**config.mk**
```make
export PLATFORM = asap7
export DESIGN_NAME = parity_seq_ctrl
export DESIGN_NICKNAME = d
export VERILOG_FILES = /design/src/rtl/parity_seq_ctrl.sv
export SDC_FILE = /design/constraint.sdc
export NUM_CORES = 1
export LEC_CHECK = 0
export ABC_AREA = 1
export BUFFER_PORTS_ARGS = -buffer_cell BUFx2_ASAP7_75t_R
export CORE_MARGIN = 2
export CORE_UTILIZATION = 45
export CORNER = BC
export CTS_CLUSTER_DIAMETER = 30
export DETAILED_ROUTE_END_ITERATION = 10
export HOLD_SLACK_MARGIN = 12.0
export PLACE_DENSITY_LB_ADDON = 0.08
export SYNTH_ARGS = -nofsm -noshare
export SYNTH_HDL_FRONTEND = slang
export SYNTH_SLANG_ARGS = --single-unit
```
**constraint.sdc**
```tcl
# times in ps, capacitances in fF
create_clock -name clk -period 390 [get_ports clk]
set_clock_uncertainty 5 [all_clocks]
set_input_delay 0 -clock clk [delete_from_list [all_inputs] [get_ports clk]]
set_output_delay 0 -clock clk [all_outputs]
set_load 2 [all_outputs]
```
**src/rtl/parity_seq_ctrl.sv**
```systemverilog
// Serial parity generator: accepts a word, folds its bits LSB-first into a parity accumulator,
// then presents the word with its parity bit. Define PARITY_ODD_EN for odd parity (default even).
module parity_seq_ctrl #(
  parameter int DATA_W = 8
) (
  input  logic              clk,
  input  logic              reset,
  input  logic              in_valid,
  output logic              in_ready,
  input  logic [DATA_W-1:0] in_data,
  output logic              out_valid,
  input  logic              out_ready,
  output logic [DATA_W-1:0] out_data,
  output logic              out_parity,
  output logic              busy,
  output logic [7:0]        frame_cnt
);

  localparam int CNT_W = $clog2(DATA_W + 1);
  localparam logic [CNT_W-1:0] LAST_CNT = CNT_W'(DATA_W);

  localparam logic [2:0] IDLE  = 3'b001;
  localparam logic [2:0] SHIFT = 3'b010;
  localparam logic [2:0] DONE  = 3'b100;

`ifdef PARITY_ODD_EN
  localparam logic PAR_INV = 1'b1;
`else
  localparam logic PAR_INV = 1'b0;
`endif

  logic [2:0]        state_r;
  logic [DATA_W-1:0] data_r;
  logic [DATA_W-1:0] shift_r;
  logic              acc_r;
  logic [CNT_W-1:0]  cnt_r;
  logic              parity_r;
  logic [7:0]        frame_cnt_r;

  // One-hot state bits drive the handshake flags directly, so they come straight from flops.
  assign in_ready   = state_r[0];
  assign busy       = ~state_r[0];
  assign out_valid  = state_r[2];
  assign out_data   = data_r;
  assign out_parity = parity_r;
  assign frame_cnt  = frame_cnt_r;

  // Control FSM with serial parity datapath and frame counter.
  always_ff @(posedge clk or posedge reset) begin
    if (reset) begin
      state_r     <= IDLE;
      data_r      <= '0;
      shift_r     <= '0;
      acc_r       <= 1'b0;
      cnt_r       <= '0;
      parity_r    <= 1'b0;
      frame_cnt_r <= 8'd0;
    end else begin
      case (state_r)
        IDLE: begin
          if (in_valid) begin
            data_r  <= in_data;
            shift_r <= in_data;
            acc_r   <= 1'b0;
            cnt_r   <= '0;
            state_r <= SHIFT;
          end else begin
            state_r <= IDLE;
          end
        end
        SHIFT: begin
          // All DATA_W bits are folded in before the transition cycle, giving DATA_W+1 latency.
          if (cnt_r == LAST_CNT) begin
            parity_r <= acc_r ^ PAR_INV;
            state_r  <= DONE;
          end else begin
            acc_r   <= acc_r ^ shift_r[0];
            shift_r <= shift_r >> 1;
            cnt_r   <= cnt_r + CNT_W'(1);
          end
        end
        DONE: begin
          if (out_ready) begin
            frame_cnt_r <= frame_cnt_r + 8'd1;
            state_r     <= IDLE;
          end else begin
            state_r <= DONE;
          end
        end
        default: begin
          state_r <= IDLE;
        end
      endcase
    end
  end

endmodule

```
======== After elaboration in Yosys (flattened, before gate mapping) ========
Cells that the tools add are included.
Widths: inputs -> output; s select.
operators by class
  $add $sub $neg .......................... 2
  reductions and logical operators ........ 5
  eq/ne operators ......................... 7
  multiplexer cells ....................... 13
  bitwise gates (word level) .............. 2
operators with widths
  cell                 number
  $mux 8               2
  $pmux 8 s2           1
  $pmux 3 s3           1
  $add 8x1->8 const B  1
  $mux 4               2
  $pmux 4 s2           1
  $mux 3               2
  $ne 2x2->1 const B   3
  $reduce_and 2->1     3
  $add 4x1->4 const B  1
  $eq 4x4->1 const B   1
  $eq 3x1->1 const B   1
  $eq 3x2->1 const B   1
  $eq 3x3->1 const B   1
  $reduce_and 3->1     1
  $mux 1               2
  $mux 2               1
  $pmux 1 s2           1
  $reduce_bool 2->1    1
  $not 1->1            1
  $xor 1x1->1          1
word-level totals
  input port bits ......................... 12
  logic and storage cells ................. 36
  bits in registers ....................... 33
  output and inout port bits .............. 20

======== Longest topological paths before layout ========
Gate-level depths: netlist of run 1.
  depth after elaboration ................. 3
  gate-level depth with buffers ........... 8

======== Worst setup path after synthesis of run 1 ========
No wires, ideal clock.
  path kind ............................... register to register
  from .................................... register state_r[0]
  to ...................................... register frame_cnt_r[6] (netlist: frame_cnt[6])
  stages on the path, launching flop included .. 6
  setup slack ............................. 186.2 ps
  buffers on the path ..................... 0
  data arrival time ....................... 184.2 ps
  clock period less this slack ............ 203.8 ps
  data required time ...................... 370.3 ps
  path through ............................ DFFASRHQNx1 NAND2x1 NOR3x1 INVx1 NOR2x1 XOR2x2
between the ends
  cells in the longest elaborated chain, start to end .. 2
RTL lines
  element                     line  RTL
  from (decl)                 32    logic [2:0] state_r;
  from (signal assigned)      51    state_r <= IDLE;
  from (signal assigned)      66    state_r <= SHIFT;
  from (signal assigned)      68    state_r <= IDLE;
  $eq 3x3->1                  59    case (state_r)
  $reduce_and 2->1 (no line)  --
  to (signal assigned)        84    frame_cnt_r <= frame_cnt_r + 8'd1;
  to (decl)                   38    logic [7:0] frame_cnt_r;
No other way between the ends.
A chain may end at the register's enable or synchronous reset.

======== Worst setup path after layout of run 1 ========
  from .................................... register state_r[1]
  to ...................................... register shift_r[6]
between the ends
  cells in the longest elaborated chain, start to end .. 3
RTL lines
  element                                                           line  RTL
  $eq 3x2->1 / $eq 3x1->1 (equally long branches)                   59
  $ne 2x2->1 (no line) / $reduce_bool 2->1 (equally long branches)  --
  $reduce_and 3->1 (no line)                                        --
  to (signal assigned)                                              63    shift_r <= in_data;
  to (signal assigned)                                              78    shift_r <= shift_r >> 1;
  to (decl)                                                         34    logic [DATA_W-1:0] shift_r;
Parallel ways exist; a longest one is shown, timed or not.

==> summary.md, run 1 <==
| Metric | Value |
|---|---|
| Iter 0 DRT Violations | `63` |
| Int Pwr | `0.3680 mW` |
| Mapped Cells | `192` |
| Register area share after synthesis | `0.4676` |
| Worst-path clk slew | `21 ps` |
| Share of cells above drive strength 1 | `0.3355` |
| Post-Route WL | `521 um` |
| Vias in the first global route | `1798` |
| Total power | `0.6545 mW` |
| Ys Warns | `1` |
| Max Clk Rate | `4.017 GHz` |
| Switching part of the total | `0.4376` |
| Hold Startpoint | `in_data[7]` |
| Antenna Violating Nets Remaining | `0` |
| GR Util All Layers | `0.04834` |
| Sum of routed wire segments on M2 | `207 um` |
| Combinational Power Share | `0.513` |
| Floorplan row count | `27` |
| Unrepaired setup endpoints after global routing | `no` |
| M2 Use GR | `0.1076` |
| Grt peak-use layer | `M2` |
| Pleak | `16.82 nW` |
| Crit-path cells | `AND2x2, NAND2x2, INVx1, AOI21x1, NAND2x1, NAND2x1` |
| Synth cell types | `24` |
| Synth Register Bits | `33` |
| CTS Buf Count | `5` |
| Dpl hpwl | `371.8 um` |
| WL M3 | `252 um` |
| Clock tree buffer depth | `2` |
| Number of fill cells | `311` |
| Slew Limit Fails | `0` |
| Critical path startpoint category | `register` |
| Worst-Margin Slew | `210.9 ps` |
| Post_cts resized | `0` |
| Die area | `137.1 sq um` |
| CTS Sinks | `33` |
| Ys flop type | `DFFASRHQNx1` |
| Largest net degree at the start of global routing | `34` |
| H-tree depth | `2` |
| Routed wl M4 | `39 um` |
| Async set or reset register ratio after synthesis | `1.000` |
| Max Cap Viol | `0` |
| Share of power burned in registers | `0.384` |
| Placed cell areas | `31.68 sq um` |
| Clk root buf | `BUFx2` |
| Via-to-Cell Ratio | `5.352` |
| IO Count | `32` |
| Setup Viol. Count Final | `0` |
| Status | `completed` |
| Clock latency on the worst-skew pair | `37 ps` |
| Slowest CP cell | `DFFASRHQNx1` |
| CTS tree | `built` |
| Worst rel slew slack | `0.3408` |
| Largest area contributor in the netlist | `DFFASRHQNx1` |
| Worst vdd ir | `0.003658 V` |
| Crit path largest cell delay | `81 ps` |
| Critical Path Start | `state_r[1]` |
| Most frequent CP cell | `NAND2x1` |
| Period utilization | `0.6383` |
| Setup CP Type | `register to register` |
| Switch Pwr | `0.2864 mW` |
| Worst EP arrival | `268 ps` |
| Global Route M3 Usage | `0.09455` |
| Top-area cell type share of the netlist area | `0.4676` |
| Grt ovf | `0` |
| Die Wd | `11.71 um` |
| Total count of hold-check failures in the final report | `0` |
| Cell area after layout | `35.25 sq um` |
| Setup tns final | `0 ps` |
| DR DRC count | `0` |
| Avg Cell Area, Syn | `0.1393 sq um` |
| M4 Track Usage GR | `0.01839` |
| CP max FO | `12` |
| Core area | `55.51 sq um` |
| Final min period | `248.9 ps` |
| Synth area leaders | `DFFASRHQNx1, NAND2x1, OAI21x1` |
| Placer Congestion | `0.5601` |
| HP Class | `input pin to register` |
| Most frequent cells after synthesis | `INVx1, NAND2x1, DFFASRHQNx1` |
| Starting Density | `0.4820` |
| IO Port Bufs | `31` |
| Worst Setup End Kind | `register` |
| Crit path required time | `409 ps` |
| First-pass GRT wire length | `864 um` |
| Final nets | `312` |
| DR vias | `1900` |
| DR WL/cell | `1.468 um` |
| Pwr Density | `18560 nW/um^2` |
| Cell Area, Synth | `26.75 sq um` |
| Ant. Diodes | `0` |
| TritonRoute pass-1 iters | `4` |
| Clock power frac | `0.103` |
| Synth-to-layout area growth | `31.77%` |
| Final design utilization | `0.6351` |
| Die height | `11.71 um` |
| R2R Path Start | `state_r[1]` |
==> critical path, delay by kind of cell (launching register included) <==
family | cells | cell delay (ps)
buffers and inverters | 1 | 13
AND/OR/NAND/NOR | 4 | 92
AO/OA/AOI/OAI | 1 | 39
flip-flops | 1 | 81
==> per-stage QoR <==
step	setup WS, ps	std cells	hold slack (ps)
after floorplan	186.2	224	2.627
after global placement	151.2	306	15.91
after detailed placement	146.4	306	16.19
after CTS	140.8	355	14.75
after global routing	131.5	355	15.08
final	141.1	355	18.26
==> power by group through the flow <==
| stage | registers, mW | logic (mW) | clock network [mW] |
|---|---|---|---|
| finish | 0.251 | 0.336 | 0.0675 |
| detailed placement | 0.256 | 0.316 | 0 |
| CTS | 0.252 | 0.337 | 0.0699 |
| global placement | 0.255 | 0.314 | 0 |
| floorplan | 0.244 | 0.272 | 0 |
| global route | 0.256 | 0.355 | 0.0733 |
==> cells in the final DEF (no fill, tap or decap) <==
cell type and instances:
BUFx2 80, INVx1 34, NAND2x1 34, DFFASRHQNx1 33
TIEHIx1 33, OAI21x1 19, AO21x1 14, NOR2x1 13
AND3x1 9, AND2x2 5, XOR2x2 5, NAND2x2 4
AOI21x1 4, NOR3x1 3, NOR2x2 2, INVx2 2
NAND3x1 2, AO32x1 1, OA21x2 1, OR4x1 1
OR2x2 1, XNOR2x2 1
==> final timing paths <==
kind                                     to  slack [ps]  cells past startpoint
worst min-delay path             shift_r[7]          18                      6
worst max register to register   shift_r[6]         141                      6
worst min register to register   out_parity          38                      1
min in group asynchronous       out_data[4]          21                      3
worst max-delay path             shift_r[6]         141                      6
max in group asynchronous        state_r[0]         288                      3
==> flip-flops by register name, summed over array words and instances, names as in the netlist <==
name and cells:
acc_r 1, cnt_r 4, frame_cnt 8, out_data 8, out_parity 1, shift_r 8, state_r 3
==> kinds of logic after synthesis <==
family	after synthesis	share of synthesized area
other cells	1	0.001635
compound gates	39	0.1542
xor+xnor	6	0.03597
buf+inv	39	0.07139
simple gates	74	0.2692
flops	33	0.4676
==> area by class of cell <==
type                            count  area (sq um)  area share
Tap cell                           54         1.575     0.04467
Clock buffer                        8        0.5832     0.01654
Sequential cell                    33         12.51      0.3548
Inverter                           36         1.604     0.04549
Tie cell                           33         1.443     0.04094
Timing Repair Buffer               72         5.249      0.1489
Multi-Input combinational cell    119         12.29      0.3486
==> per-layer routing <==
| metal | part of all wire | vias up |
|---|---|---|
| M7 | 0 | - |
| M6 | 0 | 0 |
| M5 | 0.040 | 0 |
| M4 | 0.075 | 27 |
| M3 | 0.48 | 96 |
| M2 | 0.40 | 1002 |
| M1 | - | 775 |
==> repair_timing <==
| item | 4_1_cts | 5_1_grt |
|---|---|---|
| setup buffers | 0 | 0 |
| hold buffers | 41 | 0 |
| hold endpoints to repair | 41 | 0 |
No activity file was read; power rests on OpenSTA's default activity.
==> run 2: changes to the inputs <==
clock period = 210 ps   (was 390 ps; I/O delays follow)
==> run 2 against run 1 <==
  * Count of clock-buffer cells in the layout stayed put
  * Cell count is 2.0% higher
  * Register-to-register slack worse by 130 ps
  * Sequential power rose by 78%
  * Sequential cell count unchanged
  * Non-clock buffer count up 7
  * Die area is the same
  * Clock power rose to 2.8 times the previous value
  * Sequential share of layout area fell by 1.0 points
==> summary.md, run 2 (same netlist as run 1, synthesis figures left out) <==
| Metric | Value |
|---|---|
| DR DRC count | `0` |
| Die height | `11.71 um` |
| Worst rel slew slack | `0.7406` |
| Synth-to-layout area growth | `35.64%` |
| R2R Path Start | `state_r[2]` |
| Floorplan row count | `27` |
| Largest net degree at the start of global routing | `34` |
| Clock tree buffer depth | `2` |
| Crit path required time | `229 ps` |
| Max Used Layer | `M5` |
| Worst EP arrival | `215 ps` |
| Most common cell after layout, fill and taps aside | `BUFx2` |
| Dpl hpwl | `390.7 um` |
| Worst-Margin Slew | `83.01 ps` |
| GR Util All Layers | `0.04878` |
| Sum of routed wire segments on M2 | `200 um` |
| Die area | `137.1 sq um` |
| DR vias | `1921` |
| Pleak | `17.97 nW` |
| Worst Setup End Kind | `register` |
| Setup CP Type | `register to register` |
| Pwr Density | `35810 nW/um^2` |
| Unrepaired setup endpoints after global routing | `no` |
| Core area | `55.51 sq um` |
| TritonRoute pass-1 iters | `3` |
| HP Class | `input pin to async pin` |
| Starting Density | `0.4820` |
| Die Wd | `11.71 um` |
| IO Count | `32` |
| Number of fill cells | `312` |
| Worst vdd ir | `0.006625 V` |
| First-pass GRT wire length | `865 um` |
| Critical Path Start | `state_r[2]` |
| CTS tree | `built` |
| Status | `completed` |
| Post-Route WL | `531 um` |
| Max Cap Viol | `0` |
| H-tree depth | `2` |
| CTS Buf Count | `5` |
| DR WL/cell | `1.467 um` |
| Clock latency on the worst-skew pair | `38 ps` |
| Placed cell areas | `32.21 sq um` |
| Grt ovf | `0` |
| Cell area after layout | `36.29 sq um` |
| Share of cells above drive strength 1 | `0.3506` |
| Ant. Diodes | `0` |
| Area occupied by multi-input gates | `12.29 sq um` |
| Max Clk Rate | `5.094 GHz` |
| Iter 0 DRT Violations | `18` |
| Clk root buf | `BUFx2` |
| Via-to-Cell Ratio | `5.307` |
| Final min period | `196.3 ps` |
| Setup tns final | `0 ps` |
| Worst-path clk slew | `23 ps` |
| WL M3 | `264 um` |
| FF/Latch Area | `12.51 sq um` |
| Antenna Violating Nets Remaining | `0` |
| Placer Congestion | `0.5691` |
| Vias in the first global route | `1888` |
| CTS Sinks | `33` |
| Total count of hold-check failures in the final report | `0` |
| Period utilization | `0.9349` |
| Total power | `1.300 mW` |
| Setup Viol. Count Final | `0` |
| Slew Limit Fails | `0` |
| CP max FO | `11` |
| Critical path startpoint category | `register` |
| Most frequent cells in the layout | `BUFx2, INVx1, NAND2x1` |
| Routed wl M4 | `49 um` |
| IO Port Bufs | `31` |
| Final nets | `319` |
[run 2: cell types whose count changed in the layout (fill, tap and decap cells not counted)]
cell	before	now
BUFx2	80	77
BUFx8	0	2
BUFx3	0	6
BUFx6f	0	1
BUFx12	0	1
[run 2: metrics by stage]
step / cells / utilization / hold slack [ps] / setup slack (ps)
2_1_floorplan: 224 / - / 2.627 / 6.162
3_3_place_gp: 312 / 0.5802 / 15.93 / 16.21
3_5_place_dp: 312 / 0.5802 / 15.96 / 14.58
4_1_cts: 361 / 0.6512 / 13.21 / 9.947
5_1_grt: 362 / 0.6538 / 13.03 / 4.290
6_report: 362 / 0.6538 / 14.13 / 13.68
[run 2: power by group]
part / leakage, nW / switching (mW) / total (mW) / internal (mW)
Combinational: 13.4 / 0.380 / 0.665 / 0.285
Clock: 0.750 / 0.0798 / 0.186 / 0.107
Sequential: 3.78 / 0.0829 / 0.448 / 0.366
Total: 18.0 / 0.543 / 1.30 / 0.757
[run 2: layout make-up]
type,instances,share of cell area
sequential,33,0.3447
inverter,36,0.04419
tap,54,0.04339
clock buffer,8,0.02611
tie,33,0.03978
multi-input combinational,119,0.3387
timing repair buffer,79,0.1631
[run 2: timing repair]
| item | CTS | global route |
|---|---|---|
| hold buffers | 41 | 0 |
| setup endpoints to repair | 0 | 1 |
| setup buffers | 0 | 1 |
| endpoints found under the hold margin | 56 | 0 |
| resized for setup | 0 | 0 |
[run 2: critical path, stage by stage (launching register included)]
cell	delay [ps]
DFFASRHQNx1	62
INVx2	13
NOR2x2	19
NAND2x2	9
BUFx3	22
NAND2x2	27
NAND2x1	12
NAND2x1	11
[run 2: layer usage]
| metal | vias up | global-route usage |
|---|---|---|
| M7 | - | 0 |
| M3 | 98 | 0.1048 |
| M2 | 1011 | 0.09907 |
| M6 | 0 | 0 |
| M4 | 23 | 0.01897 |
| M5 | 0 | 0.01259 |
| M1 | 789 | - |
[run 2: path summary, 6_finish.rpt]
path | endpoint | cells after the start | slack [ps]
worst max-delay path | shift_r[2] | 7 | 14
worst min-delay path | frame_cnt[6] | 6 | 14
worst max register to register | shift_r[2] | 7 | 14
worst min register to register | out_parity | 1 | 38
max in group asynchronous | state_r[0] | 6 | 138
min in group clk | out_data[7] | 6 | 15
==> run 3: changes to the inputs <==
CORE_UTILIZATION = 40   (was 45)
==> run 3 against run 2 <==
  * Die area increased by 8.2%
  * Count of clock-buffer cells in the layout decreased by 1
  * Hold slack got worse by 0.33 ps
  * Register-to-register slack about the same
  * Critical path depth unchanged
  * Via count increased by 0.36%
  * Setup slack got worse by 0.76 ps
  * Clock power decreased by 27%
==> summary.md, run 3 (same netlist as run 1, synthesis figures left out) <==
| Metric | Value |
|---|---|
| Number of fill cells | `353` |
| Critical path startpoint category | `register` |
| Pwr Density | `34530 nW/um^2` |
| Synth-to-layout area growth | `34.55%` |
| Worst Setup End Kind | `register` |
| Worst vdd ir | `0.006349 V` |
| Crit-path leading delay family | `simple AND/OR/NAND/NOR gates` |
| Worst-path clk slew | `22 ps` |
| Worst-Margin Slew | `77.22 ps` |
| Crit path required time | `228 ps` |
| Clock latency on the worst-skew pair | `37 ps` |
| Worst Hold End | `out_data[0]` |
| IO Port Bufs | `31` |
| Worst EP arrival | `215 ps` |
| CP max FO | `11` |
| Hold path cells | `5` |
| Buffers and inverters on the worst path | `2` |
| Pleak | `17.60 nW` |
| Dpl hpwl | `377.5 um` |
| Die Wd | `12.18 um` |
| HP Class | `input pin to register` |
| IO Count | `32` |
| CTS Buf Count | `5` |
| Die height | `12.18 um` |
| Grt ovf | `0` |
| Setup CP Type | `register to register` |
| Largest net degree at the start of global routing | `34` |
| GR Util All Layers | `0.04506` |
| DR WL/cell | `1.440 um` |
| CTS tree | `built` |
| Via-to-Cell Ratio | `5.297` |
| DR vias | `1928` |
| DR DRC count | `0` |
| RR Endpoint | `shift_r[3]` |
| Placer Congestion | `0.5394` |
| Ant. Diodes | `0` |
| Unrepaired setup endpoints after global routing | `no` |
| R2R Path Start | `state_r[2]` |
| CTS Sinks | `33` |
| Most common cell after layout, fill and taps aside | `BUFx2` |
| Slew Limit Fails | `0` |
| Hold Startpoint | `in_valid` |
| Total count of hold-check failures in the final report | `0` |
| Critical Path Start | `state_r[2]` |
| H-tree depth | `2` |
| TritonRoute pass-1 iters | `3` |
| Iter 0 DRT Violations | `49` |
| Starting Density | `0.4218` |
| Period utilization | `0.9385` |
| First-pass GRT wire length | `881 um` |
| Slowest CP cell | `DFFASRHQNx1` |
| Final nets | `318` |
| Status | `completed` |
| Max Clk Rate | `5.074 GHz` |
| Share of cells above drive strength 1 | `0.3464` |
| Crit path largest cell delay | `62 ps` |
| Clock tree buffer depth | `2` |
| Pre-CTS WS | `12.63 ps` |
| Setup tns final | `0 ps` |
| Antenna Violating Nets Remaining | `0` |
| Floorplan row count | `29` |
| Crit-path cells | `INVx2, NOR2x2, NAND2x2, BUFx3, NAND2x2, NAND2x1, NAND2x1` |
| Post-Route WL | `524 um` |
| Setup Viol. Count Final | `0` |
| Vias in the first global route | `1861` |
| Max Cap Viol | `0` |
| Die area | `148.3 sq um` |
| FF-to-FF setup slack | `13 ps` |
| Worst r2r path cells | `7` |
| Clk root buf | `BUFx2` |
| Final min period | `197.1 ps` |
| Worst setup margin | `12.92 ps` |
| Core area | `63.42 sq um` |
| Most frequent cells in the layout | `BUFx2, INVx1, NAND2x1` |
| Worst rel slew slack | `0.7587` |
-- run 3: where the power goes --
part           internal, mW  total [mW]  switching (mW)
clock                0.0595       0.135          0.0757
combinational         0.284       0.657           0.372
sequential            0.366       0.451          0.0853
total                 0.710        1.24           0.533
-- run 3: how the worst max path moves through the flow --
stage / to / slack [ps] / cells after the start
after floorplan: frame_cnt[6] / 6 / 5
after global placement: cnt_r[2] / 15 / 7
after detailed placement: cnt_r[2] / 13 / 7
after CTS: cnt_r[2] / 8 / 7
after global routing: shift_r[3] / 7 / 7
final: shift_r[3] / 13 / 7
-- run 3: stage by stage --
step | cells | power, mW | instance area [sq um] | hold WS (ps) | util
floorplan | 224 | 0.9573 | 28.15 | 2.627 | -
global placement | 316 | 1.079 | 32.32 | 16.14 | 0.5097
detailed placement | 316 | 1.081 | 32.32 | 16.31 | 0.5097
CTS | 363 | 1.243 | 35.85 | 13.07 | 0.5653
global route | 364 | 1.298 | 36.00 | 12.62 | 0.5676
finish | 364 | 1.243 | 36.00 | 13.80 | 0.5676
-- run 3: worst register-to-register path, delay by kind of cell (launching register included) --
kind / cells / stage delay, ps
simple gates: 5 / 81
flops: 1 / 62
buf+inv: 2 / 35
-- run 3: routing by layer --
layer / routed length, um / track usage
M7: 0 / 0
M6: 0 / 0
M5: 21 / 0.01554
M4: 42 / 0.01779
M3: 255 / 0.08943
M2: 204 / 0.09685
-- run 3: area by class of cell --
class,count,area (sq um),area share
Clock buffer,7,0.6124,0.01701
Inverter,36,1.604,0.04455
Multi-Input combinational cell,119,12.29,0.3414
Sequential cell,33,12.51,0.3475
Tap cell,58,1.691,0.04698
Tie cell,33,1.443,0.04010
Timing Repair Buffer,78,5.847,0.1624
-- run 3: timing repair --
action | 4_1_cts | 5_1_grt
setup buffers | 0 | 1
hold buffers | 40 | 0
setup endpoints to repair | 0 | 2
resized for setup | 0 | 0
endpoints found under the hold margin | 55 | 0
